`src/rtl/pic_priority_resolver_if.sv`:
```
// Interface bundling the resolver's request/acknowledge/status signals.
// The master side is the control logic and IR pins; the slave side is the resolver.
interface pic_priority_resolver_if;
    logic [7:0] IR;
    logic [7:0] IM;
    logic       LTIM;
    logic       AEOI;
    logic [7:0] OCW2;
    logic       ocw2_wr;
    logic       first_ACK;
    logic       second_ACK;
    logic       INT;
    logic [2:0] INT_VEC;
    logic [7:0] IRR;
    logic [7:0] ISR;

    modport master (
        output IR, IM, LTIM, AEOI, OCW2, ocw2_wr, first_ACK, second_ACK,
        input  INT, INT_VEC, IRR, ISR
    );

    modport slave (
        input  IR, IM, LTIM, AEOI, OCW2, ocw2_wr, first_ACK, second_ACK,
        output INT, INT_VEC, IRR, ISR
    );
endinterface

```
`src/rtl/pic_priority_resolver.sv`:
```
// 8259A interrupt-request / in-service stage: holds IRR and ISR, resolves
// fully nested priority with an optional rotating lowest-priority pointer,
// and drives INT plus the winning level latched on the ACK1 rising edge.
// Optional feature macro: PIC_ROTATION_EN (rotation commands and AEOI rotation).
// Without it the lowest-priority pointer stays at LOW_PRI_RST.
module pic_priority_resolver #(
    parameter int         NUM_IR      = 8,
    parameter logic [2:0] LOW_PRI_RST = 3'd7
) (
    input logic                  clk,
    input logic                  rst,
    pic_priority_resolver_if.slave bus
);

    logic [NUM_IR-1:0] irr, irr_n;
    logic [NUM_IR-1:0] isr, isr_n;
    logic [NUM_IR-1:0] ir_q;
    logic              int_q, int_n;
    logic [2:0]        int_vec, vec_n;
    logic              ack1_q, ack2_q;
    logic [2:0]        low_pri;

`ifdef PIC_ROTATION_EN
    logic [2:0]        low_pri_n;
    logic              rot_aeoi, rot_aeoi_n;
`else
    // Fixed priority: IR(LOW_PRI_RST+1) highest, rotation in AEOI never enabled
    assign low_pri = LOW_PRI_RST;
`endif

    logic [NUM_IR-1:0] cand;
    logic              cand_any, isr_any;
    logic [2:0]        winner, isr_top;
    logic              ack1_rise, ack2_fall;
    logic [2:0]        ocw2_code, ocw2_lvl;
    logic              unused_ocw2;

    // Highest-priority set bit of v, scanning from lp+1 and wrapping down to lp
    function automatic logic [2:0] first_set(input logic [NUM_IR-1:0] v, input logic [2:0] lp);
        logic [2:0] idx;
        logic       found;
        first_set = 3'd0;
        found     = 1'b0;
        for (int k = 1; k <= NUM_IR; k++) begin
            idx = lp + 3'(k);
            if (!found && v[idx]) begin
                first_set = idx;
                found     = 1'b1;
            end
        end
    endfunction

    // Priority rank of level i, 0 is highest, under pointer lp
    function automatic logic [2:0] rank(input logic [2:0] i, input logic [2:0] lp);
        rank = i - lp - 3'd1;
    endfunction

    assign cand        = irr & ~bus.IM;
    assign cand_any    = |cand;
    assign isr_any     = |isr;
    assign winner      = first_set(cand, low_pri);
    assign isr_top     = first_set(isr, low_pri);
    assign ack1_rise   = bus.first_ACK & ~ack1_q;
    assign ack2_fall   = ~bus.second_ACK & ack2_q;
    assign ocw2_code   = bus.OCW2[7:5];
    assign ocw2_lvl    = bus.OCW2[2:0];
    assign unused_ocw2 = ^bus.OCW2[4:3];

    // Next-state for IRR, ISR, INT, vector and the rotation state
    always_comb begin
        irr_n = irr;
        isr_n = isr;
        vec_n = int_vec;
`ifdef PIC_ROTATION_EN
        low_pri_n  = low_pri;
        rot_aeoi_n = rot_aeoi;
`endif

        int_n = cand_any && (!isr_any || (rank(winner, low_pri) < rank(isr_top, low_pri)));

        if (bus.LTIM) begin
            irr_n = bus.IR;
        end else begin
            irr_n = (irr & bus.IR) | (bus.IR & ~ir_q);
            if (ack1_rise && cand_any)
                irr_n[winner] = 1'b0;
        end

        if (ack2_fall && bus.AEOI) begin
            isr_n[int_vec] = 1'b0;
`ifdef PIC_ROTATION_EN
            if (rot_aeoi)
                low_pri_n = int_vec;
`endif
        end

        if (bus.ocw2_wr) begin
            case (ocw2_code)
                3'b001, 3'b101: begin
                    if (isr_any) begin
                        isr_n[isr_top] = 1'b0;
`ifdef PIC_ROTATION_EN
                        if (ocw2_code[2])
                            low_pri_n = isr_top;
`endif
                    end
                end
                3'b011, 3'b111: begin
                    isr_n[ocw2_lvl] = 1'b0;
`ifdef PIC_ROTATION_EN
                    if (ocw2_code[2])
                        low_pri_n = ocw2_lvl;
`endif
                end
`ifdef PIC_ROTATION_EN
                3'b110: low_pri_n  = ocw2_lvl;
                3'b100: rot_aeoi_n = 1'b1;
                3'b000: rot_aeoi_n = 1'b0;
`endif
                default: ;
            endcase
        end

        // ACK1 set is applied last so it wins over a same-cycle EOI on that bit
        if (ack1_rise) begin
            if (cand_any) begin
                vec_n         = winner;
                isr_n[winner] = 1'b1;
            end else begin
                vec_n = 3'd7;
            end
        end
    end

    // Core state registers
    always_ff @(posedge clk or posedge rst) begin
        if (rst) begin
            irr     <= '0;
            isr     <= '0;
            ir_q    <= '0;
            int_q   <= 1'b0;
            int_vec <= 3'd0;
            ack1_q  <= 1'b0;
            ack2_q  <= 1'b0;
        end else begin
            irr     <= irr_n;
            isr     <= isr_n;
            ir_q    <= bus.IR;
            int_q   <= int_n;
            int_vec <= vec_n;
            ack1_q  <= bus.first_ACK;
            ack2_q  <= bus.second_ACK;
        end
    end

`ifdef PIC_ROTATION_EN
    // Rotating priority pointer and rotate-in-AEOI flag
    always_ff @(posedge clk or posedge rst) begin
        if (rst) begin
            low_pri  <= LOW_PRI_RST;
            rot_aeoi <= 1'b0;
        end else begin
            low_pri  <= low_pri_n;
            rot_aeoi <= rot_aeoi_n;
        end
    end
`endif

    assign bus.INT     = int_q;
    assign bus.INT_VEC = int_vec;
    assign bus.IRR     = irr;
    assign bus.ISR     = isr;

endmodule

```
`src/flat_wrapper.sv`:
```
// flat-port wrapper written by rule: the top's interface ports become plain ports
module pic_priority_resolver_flat 
#(
    parameter int         NUM_IR      = 8,
    parameter logic [2:0] LOW_PRI_RST = 3'd7
)
  (clk, rst, bus_IR, bus_IM, bus_LTIM, bus_AEOI, bus_OCW2, bus_ocw2_wr, bus_first_ACK, bus_second_ACK, bus_INT, bus_INT_VEC, bus_IRR, bus_ISR);
  pic_priority_resolver_if bus_i ();
  input logic clk;
  input logic rst;
  input wire logic [$bits(bus_i.IR)-1:0] bus_IR;
  input wire logic [$bits(bus_i.IM)-1:0] bus_IM;
  input wire logic [$bits(bus_i.LTIM)-1:0] bus_LTIM;
  input wire logic [$bits(bus_i.AEOI)-1:0] bus_AEOI;
  input wire logic [$bits(bus_i.OCW2)-1:0] bus_OCW2;
  input wire logic [$bits(bus_i.ocw2_wr)-1:0] bus_ocw2_wr;
  input wire logic [$bits(bus_i.first_ACK)-1:0] bus_first_ACK;
  input wire logic [$bits(bus_i.second_ACK)-1:0] bus_second_ACK;
  output wire logic [$bits(bus_i.INT)-1:0] bus_INT;
  output wire logic [$bits(bus_i.INT_VEC)-1:0] bus_INT_VEC;
  output wire logic [$bits(bus_i.IRR)-1:0] bus_IRR;
  output wire logic [$bits(bus_i.ISR)-1:0] bus_ISR;
  assign bus_i.IR = bus_IR;
  assign bus_i.IM = bus_IM;
  assign bus_i.LTIM = bus_LTIM;
  assign bus_i.AEOI = bus_AEOI;
  assign bus_i.OCW2 = bus_OCW2;
  assign bus_i.ocw2_wr = bus_ocw2_wr;
  assign bus_i.first_ACK = bus_first_ACK;
  assign bus_i.second_ACK = bus_second_ACK;
  assign bus_INT = bus_i.INT;
  assign bus_INT_VEC = bus_i.INT_VEC;
  assign bus_IRR = bus_i.IRR;
  assign bus_ISR = bus_i.ISR;
  pic_priority_resolver #(.NUM_IR(NUM_IR), .LOW_PRI_RST(LOW_PRI_RST)) u_core (.clk(clk), .rst(rst), .bus(bus_i));
endmodule
```
`config.mk`:
```
export PLATFORM = asap7
export DESIGN_NAME = pic_priority_resolver_flat
export DESIGN_NICKNAME = d
export VERILOG_FILES = /design/src/rtl/pic_priority_resolver_if.sv /design/src/rtl/pic_priority_resolver.sv /design/src/flat_wrapper.sv
export SDC_FILE = /design/constraint.sdc
export NUM_CORES = 1
export LEC_CHECK = 0
export ABC_AREA = 1
export BUFFER_PORTS_ARGS = -buffer_cell BUFx2_ASAP7_75t_R
export CAP_MARGIN = 20
export CORE_ASPECT_RATIO = 1.1
export CORE_MARGIN = 0.5
export CORE_UTILIZATION = 55
export CORNER = TC
export CTS_BUF_LIST = BUFx2_ASAP7_75t_R
export DETAILED_ROUTE_END_ITERATION = 8
export PLACE_DENSITY = 0.82
export SLEW_MARGIN = 20
export SYNTH_ARGS = -nofsm -noshare
export SYNTH_HDL_FRONTEND = slang
export SYNTH_SLANG_ARGS = --single-unit
```
`constraint.sdc`:
```
# times in ps, capacitances in fF
create_clock -name clk -period 770 [get_ports clk]
set_clock_uncertainty 20 [all_clocks]
set_input_delay 77 -clock clk [delete_from_list [all_inputs] [get_ports clk]]
set_output_delay 77 -clock clk [all_outputs]
set_load 5 [all_outputs]
```
==> reports/results.txt, run 1 <==
Commonest cells after routing, fill and taps aside: BUFx2, INVx1, DFFASRHQNx1, TIEHIx1, NOR2x1
Post-CTS Hold Fix Bufs: 0
P_leak: 21.75 nW
Largest net degree at the start of global routing: 31
Core area: 49.21 um^2
Vias in the first global route: 1987
Area share of the largest cell type after synthesis: 40.41%
Via Count: 2050
M3 Track Usage GR: 21.44%
Final hold vios: 0
NetSw: 0.00006198 W
Register area share after synthesis: 40.41%
Routed Antenna Nets: 0
DR WL/cell: 1.361 um
M4 GRT Util: 3.050%
DRC viols: 0
Setup TNS: 0 ps
Commonest non-fill, non-tap cell in the layout: BUFx2
Clock latency on the worst-skew pair: 49 ps
RSZ-0062 raised after global routing: no
Largest area contributor in the netlist: DFFASRHQNx1
Final worst path period share: 39.63%
DR pass1 iterations: 3
Full die area: 66.47 um^2
Sw frac: 45.24%
Period minus WS final: 305.1 ps
Max-slew headroom: 69.78%
Reg area: 11.37 um^2
Initial Util: 57.18%
Final setup violation count: 0
H-tree Lvls: 2
IO Pins: 51
Gpl congestion: 0.5533
PortBufs: 47
Slowest cell on the critical path: DFFASRHQNx1
Least-Margin Pin Slew: 96.71 ps
Clk sink count: 30
Initial drt markers: 47
Clock share of power: 15.3%
Row cnt: 27
Slowest stage delay, CP: 88 ps
Largest cells by area after synthesis: DFFASRHQNx1, AOI21x1, NOR2x1
Status: finished clean
GRT overflow: 0
VDD IR max: 0.8058 mV
Overall Global Routing Usage: 10.12%
Multi-input gate area: 14.54 um^2
DP Wirelength: 399.9 um
Die Y: 8.501 um
Gate power share: 48.1%
CP Buf/Inv Count: 1
Startpoint Class: flop
CTS root buffer: BUFx2
XOR/XNOR Fraction of Synth Area: 1.140%
Nets: 333
Worst EP required: 781 ps
Vias per std cell: 5.775
Mapped Area: 28.14 um^2
Critical path fanouts, max: 5
Final Max Tran Viols: 0
Share of layout cells above drive strength 1: 27.91%
GRT busiest layer: M2
Num CTS Buffers: 5
Fill cells: 314
Cell Int Power: 0.00007502 W
Kind of critical path: flop to flop
M2 Track Usage GR: 21.50%
Global-route wire length before repair: 822 um
Most common cell on crit path: AOI21x1
Max-Cap Viols: 0
Clock transition at the registers of the reported paths: 26 ps
Crit path DAT: 316 ps
Compound-Gate Fraction of Synth Area: 25.03%
CTS tree: done
Antenna Cells: 0
Average cell area after synthesis: 0.1297 um^2
DP Worst Slack: 453.9 ps
Post_cts resized: 0
Max Clk Rate: 3.277 GHz
PD cells: 3901 nW/um^2
Worst hold-check path type: input port to flop
Sequential power share: 36.6%
CP Capture Type: flop
Overall Power: 0.0001370 W
FF+latch count, synth: 30
Simple-gate share of the synthesized area: 25.49%
Post-CTS setup repair buffer count: 0
Worst-case clock buffer depth: 2
Fin worst setup slack: 464.9 ps
Netlist cell types: 27
DRT Wirelength: 483 um
Adder-cell share of the synthesized area: 0%
Main combinational cell family by area after synthesis: simple AND/OR/NAND/NOR gates
Area Growth Syn to Fin: 24.82%
Critical path, cell by cell: NAND2x2, NOR2x1, INVx1, AOI21x1, XOR2x2, NAND2x1, OAI21x1, AOI21x1
Yosys warning total: 1
Die width: 7.819 um
Gate Count Post-Synth: 217
Crit-path leading delay family: flip-flops
-- cells by family (layout without fill, tap and decap cells) --
family                    Yosys count  after routing
AOI/OAI and AO/OA                  59             59
other                               1             30
buffers and inverters              49            104
xor gates and xnor gates            2              2
DFF                                30             30
and+or+nand+nor                    76             76
-- path summary, 6_finish.rpt --
check	startpoint	to	slack [ps]	cells after the start
hold / removal	bus_IR[3]	u_core.ir_q[3]$_DFF_PP0_	7	1
max in group asynchronous	rst	u_core.bus.INT$_DFF_PP0_	648	3
hold reg to reg	u_core.bus.ISR[5]$_DFF_PP0_	u_core.bus.ISR[5]$_DFF_PP0_	40	1
setup reg to reg	u_core.bus.ISR[1]$_DFF_PP0_	u_core.bus.INT$_DFF_PP0_	465	8
setup / recovery	u_core.bus.ISR[1]$_DFF_PP0_	u_core.bus.INT$_DFF_PP0_	465	8
min in group asynchronous	rst	u_core.ack1_q$_DFF_PP0_	19	2
-- synthesized netlist by cell type, drive strengths merged --
cell type	number
AND2	7
AND3	3
AO21	10
AO221	4
AO32	1
AOI21	18
AOI22	1
DFFASRHQN	30
INV	49
NAND2	24
NAND3	1
NOR2	27
NOR3	1
OA21	4
OAI21	10
OAI22	11
OR2	4
OR3	8
OR4	1
TIEHI	1
XNOR2	1
XOR2	1
-- registers in the layout, summed over array words and instances, names as in the netlist --
| register | flops |
|---|---|
| u_core.bus.IRR | 8 |
| u_core.bus.ISR | 8 |
| u_core.ir_q | 8 |
| u_core.bus.INT_VEC | 3 |
| u_core.ack1_q | 1 |
| u_core.ack2_q | 1 |
| u_core.bus.INT | 1 |
-- layer usage --
layer / routed length (um) / vias up / part of all wire [%]
M2: 169 / 1078 / 35
M4: 43 / 29 / 8.9
M1: - / 834 / -
M3: 251 / 109 / 52
M6: 0 / 0 / 0
M5: 18 / 0 / 3.7
M7: 0 / - / 0
-- worst reg2reg max path: stages (launching register included) --
cell         delay (ps)
DFFASRHQNx1          88
NAND2x2              33
NOR2x1               30
INVx1                25
AOI21x1              22
XOR2x2               32
NAND2x1              14
OAI21x1              12
AOI21x1              13
-- through the flow --
stage,utilization [%],area (um^2),cells,hold WS [ps]
6_report,71.38,35.12,355,6.759
5_1_grt,71.38,35.12,355,1.933
4_1_cts,70.79,34.83,353,5.398
3_5_place_dp,69.93,34.41,347,40.90
3_3_place_gp,69.93,34.41,347,39.47
2_1_floorplan,-,29.41,246,36.64
-- layout make-up --
type                            count  area share [%]
Sequential cell                    30           32.38
Timing Repair Buffer               49           10.59
Clock inverter                      1          0.1660
Tap cell                           54           4.483
Tie cell                           30           3.736
Clock buffer                        5           1.038
Inverter                           49           6.227
Multi-Input combinational cell    137           41.39
-- power by group through the flow --
stage                     clock (W)  sequential, W  combinational [W]
after detailed placement          0      0.0000513          0.0000654
after global routing      0.0000226      0.0000506          0.0000692
final                     0.0000210      0.0000501          0.0000660
after global placement            0      0.0000511          0.0000651
after CTS                 0.0000214      0.0000502          0.0000656
after floorplan                   0      0.0000506          0.0000528
Note: power is estimated with default switching activity, not from simulation.
==> run 2, diff against run 1 <==
--- a/config.mk
+++ b/config.mk
@@ -10,11 +10,11 @@
 export CAP_MARGIN = 20
 export CORE_ASPECT_RATIO = 1.1
 export CORE_MARGIN = 0.5
-export CORE_UTILIZATION = 55
+export CORE_UTILIZATION = 51
 export CORNER = TC
 export CTS_BUF_LIST = BUFx2_ASAP7_75t_R
 export DETAILED_ROUTE_END_ITERATION = 8
-export PLACE_DENSITY = 0.82
+export PLACE_DENSITY = 0.8
 export SLEW_MARGIN = 20
 export SYNTH_ARGS = -nofsm -noshare
 export SYNTH_HDL_FRONTEND = slang
==> constraint.sdc (replaced) <==
# times in ps, capacitances in fF
create_clock -name clk -period 280 [get_ports clk]
set_clock_uncertainty 20 [all_clocks]
set_input_delay 28 -clock clk [delete_from_list [all_inputs] [get_ports clk]]
set_output_delay 28 -clock clk [all_outputs]
set_load 5 [all_outputs]
==> reports/results.txt, run 2 (synthesized netlist as in run 1, its figures left out) <==
Status: finished, violations left
Failing checks: negative setup slack
Global-route wire length before repair: 958 um (+17%)
Area Growth Syn to Fin: 40.21%
Min-delay src: bus_IR[4]
RR Startpoint: u_core.bus.IRR[3]$_DFF_PP0_
Gpl congestion: 0.5395 (-2.5%)
Overall Global Routing Usage: 10.64% (+0.52 points)
Worst hold-check path type: input port to flop
Commonest non-fill, non-tap cell in the layout: BUFx2
Path depth of the worst reg2reg path: 8 (unchanged)
Commonest cells after routing, fill and taps aside: BUFx2, INVx1, DFFASRHQNx1, TIEHIx1, NOR2x1
Crit path DAT: 297 ps (-19 ps)
Placed cell area: 35.90 um^2 (+4.3%)
Clock transition at the registers of the reported paths: 29 ps (+3 ps)
Slowest stage delay, CP: 74 ps (-14 ps)
Cell area after layout: 39.45 um^2 (+12%)
P_leak: 26.47 nW (+22%)
Die Y: 8.790 um (+3.4%)
Critical path, cell by cell: NOR2x1, NOR2x1, NAND2x1, NOR2x2, NOR2x2, NAND2x2, NOR2x1, AO21x2
Sequential power share: 32.4% (-4.2 points)
CTS tree: done
DP Worst Slack: -2.522 ps (-456.4 ps)
DP Wirelength: 429.4 um (+7.4%)
Vias in the first global route: 2286 (+15%)
Largest net degree at the start of global routing: 17 (-45%)
RSZ-0062 raised after global routing: yes
Clk sink count: 30 (unchanged)
Vias per std cell: 5.674 (-1.7%)
Reg area: 11.37 um^2 (unchanged)
Row cnt: 28 (+3.7%)
DRC viols: 0 (unchanged)
Worst Setup EP: u_core.bus.ISR[7]$_DFF_PP0_
Critical path fanouts, max: 8 (+3)
Share of layout cells above drive strength 1: 38.87% (+11 points)
DR pass1 iterations: 4 (+1)
Via Count: 2332 (+14%)
CP Launch Point: u_core.bus.IRR[3]$_DFF_PP0_
Sw frac: 44.27% (-0.97 points)
Most common cell on crit path: NOR2x1
Initial Util: 53.02% (-4.2 points)
Worst EP required: 293 ps (-488 ps)
Gate power share: 51.6% (+3.5 points)
Final hold vios: 0 (unchanged)
Kind of critical path: flop to flop
DR WL/cell: 1.363 um (+0.14%)
Multi-input gate area: 14.68 um^2 (+1.0%)
Max-Cap Viols: 0 (unchanged)
NetSw: 0.0001828 W (+190%)
DRT Wirelength: 560 um (+16%)
Clock latency on the worst-skew pair: 51 ps (+2 ps)
Number of cells on the worst hold path: 4 (+3)
Max-slew headroom: 60.50% (-9.3 points)
Clock share of power: 16.0% (+0.7 points)
Fin worst setup slack: -4.277 ps (-469.2 ps)
Hold_ws: 6.321 ps (-0.4377 ps)
H-tree Lvls: 2 (unchanged)
Worst-case clock buffer depth: 2 (unchanged)
Final Max Tran Viols: 0 (unchanged)
Initial drt markers: 22 (-53%)
IO Pins: 51 (unchanged)
Cell Int Power: 0.0002301 W (+210%)
Nets: 385 (+16%)
PD cells: 10470 nW/um^2 (+170%)
Reg2reg setup slack: -4 ps (-469 ps)
PortBufs: 47 (unchanged)
R2r endpoint: u_core.bus.ISR[7]$_DFF_PP0_
Period minus WS final: 284.3 ps (-20.84 ps)
Full die area: 71.04 um^2 (+6.9%)
Slowest cell on the critical path: DFFASRHQNx1
CTS root buffer: BUFx2
Max Clk Rate: 3.518 GHz (+7.3%)
Routed Antenna Nets: 0 (unchanged)
Final setup violation count: 9 (+9)
Fill cells: 296 (-5.7%)
Core area: 53.07 um^2 (+7.9%)
Die width: 8.082 um (+3.4%)
Num CTS Buffers: 5 (unchanged)
Final core occ: 74.34% (+3.0 points)
Antenna Cells: 0 (unchanged)
Least-Margin Pin Slew: 126.4 ps (+29.70 ps)
Final worst path period share: 101.5% (+62 points)
Startpoint Class: flop
VDD IR max: 2.228 mV (+180%)
GRT overflow: 0 (unchanged)
CP Capture Type: flop
-- run 2: layer usage --
layer  routed length, um  vias up  GRT usage (%)
M1                     -      941              -
M2                   189     1230          20.87
M3                   306      131          24.00
M4                    45       30          3.072
M5                    18        0          3.319
M6                     0        0              0
M7                     0        -              0
-- run 2: power groups by stage --
stage	clock network, W	registers (W)	logic (W)
4_1_cts	0.0000680	0.000134	0.000208
3_5_place_dp	0	0.000137	0.000200
5_1_grt	0.0000718	0.000135	0.000223
3_3_place_gp	0	0.000137	0.000199
6_report	0.0000662	0.000134	0.000213
2_1_floorplan	0	0.000139	0.000147
-- run 2: area by class of cell --
class / instances / area share [%]
tie cells: 30 / 3.326
multi-input cells: 138 / 37.21
inverters: 49 / 5.543
clock inverters: 2 / 0.2956
repair buffers: 100 / 19.55
well taps: 56 / 4.139
flip-flops and latches: 30 / 28.82
clock buffers: 6 / 1.109
-- run 2: worst min-delay path by stage --
stage / slack, ps / to
2_1_floorplan: -2 / u_core.ack1_q$_DFF_PP0_
3_3_place_gp: 15 / u_core.ir_q[5]$_DFF_PP0_
3_5_place_dp: 15 / u_core.ir_q[3]$_DFF_PP0_
4_1_cts: 4 / u_core.ack2_q$_DFF_PP0_
5_1_grt: 3 / u_core.ir_q[6]$_DFF_PP0_
6_report: 6 / u_core.ir_q[4]$_DFF_PP0_
-- run 2: timing repair --
item,CTS,global route
hold endpoints to repair,34,0
gates cloned,0,1
hold buffers,32,0
setup buffers,0,6
resized for setup,0,0
pin swaps,1,12
endpoints found under the setup margin,4,12
-- run 2: critical path, delay by kind of cell, from the launching register on --
| family | cells | cell delay, ps |
|---|---|---|
| simple gates | 7 | 152 |
| flops | 1 | 74 |
| compound gates | 1 | 18 |
-- run 2: per-stage QoR --
step	setup TNS, ps	total power [W]	std cells
after global placement	-3.769	0.0003356	364
final	-19.15	0.0004129	411
after floorplan	0	0.0002860	246
after global routing	-130.6	0.0004295	411
after detailed placement	-8.807	0.0003371	364
after CTS	-3.756	0.0004097	404
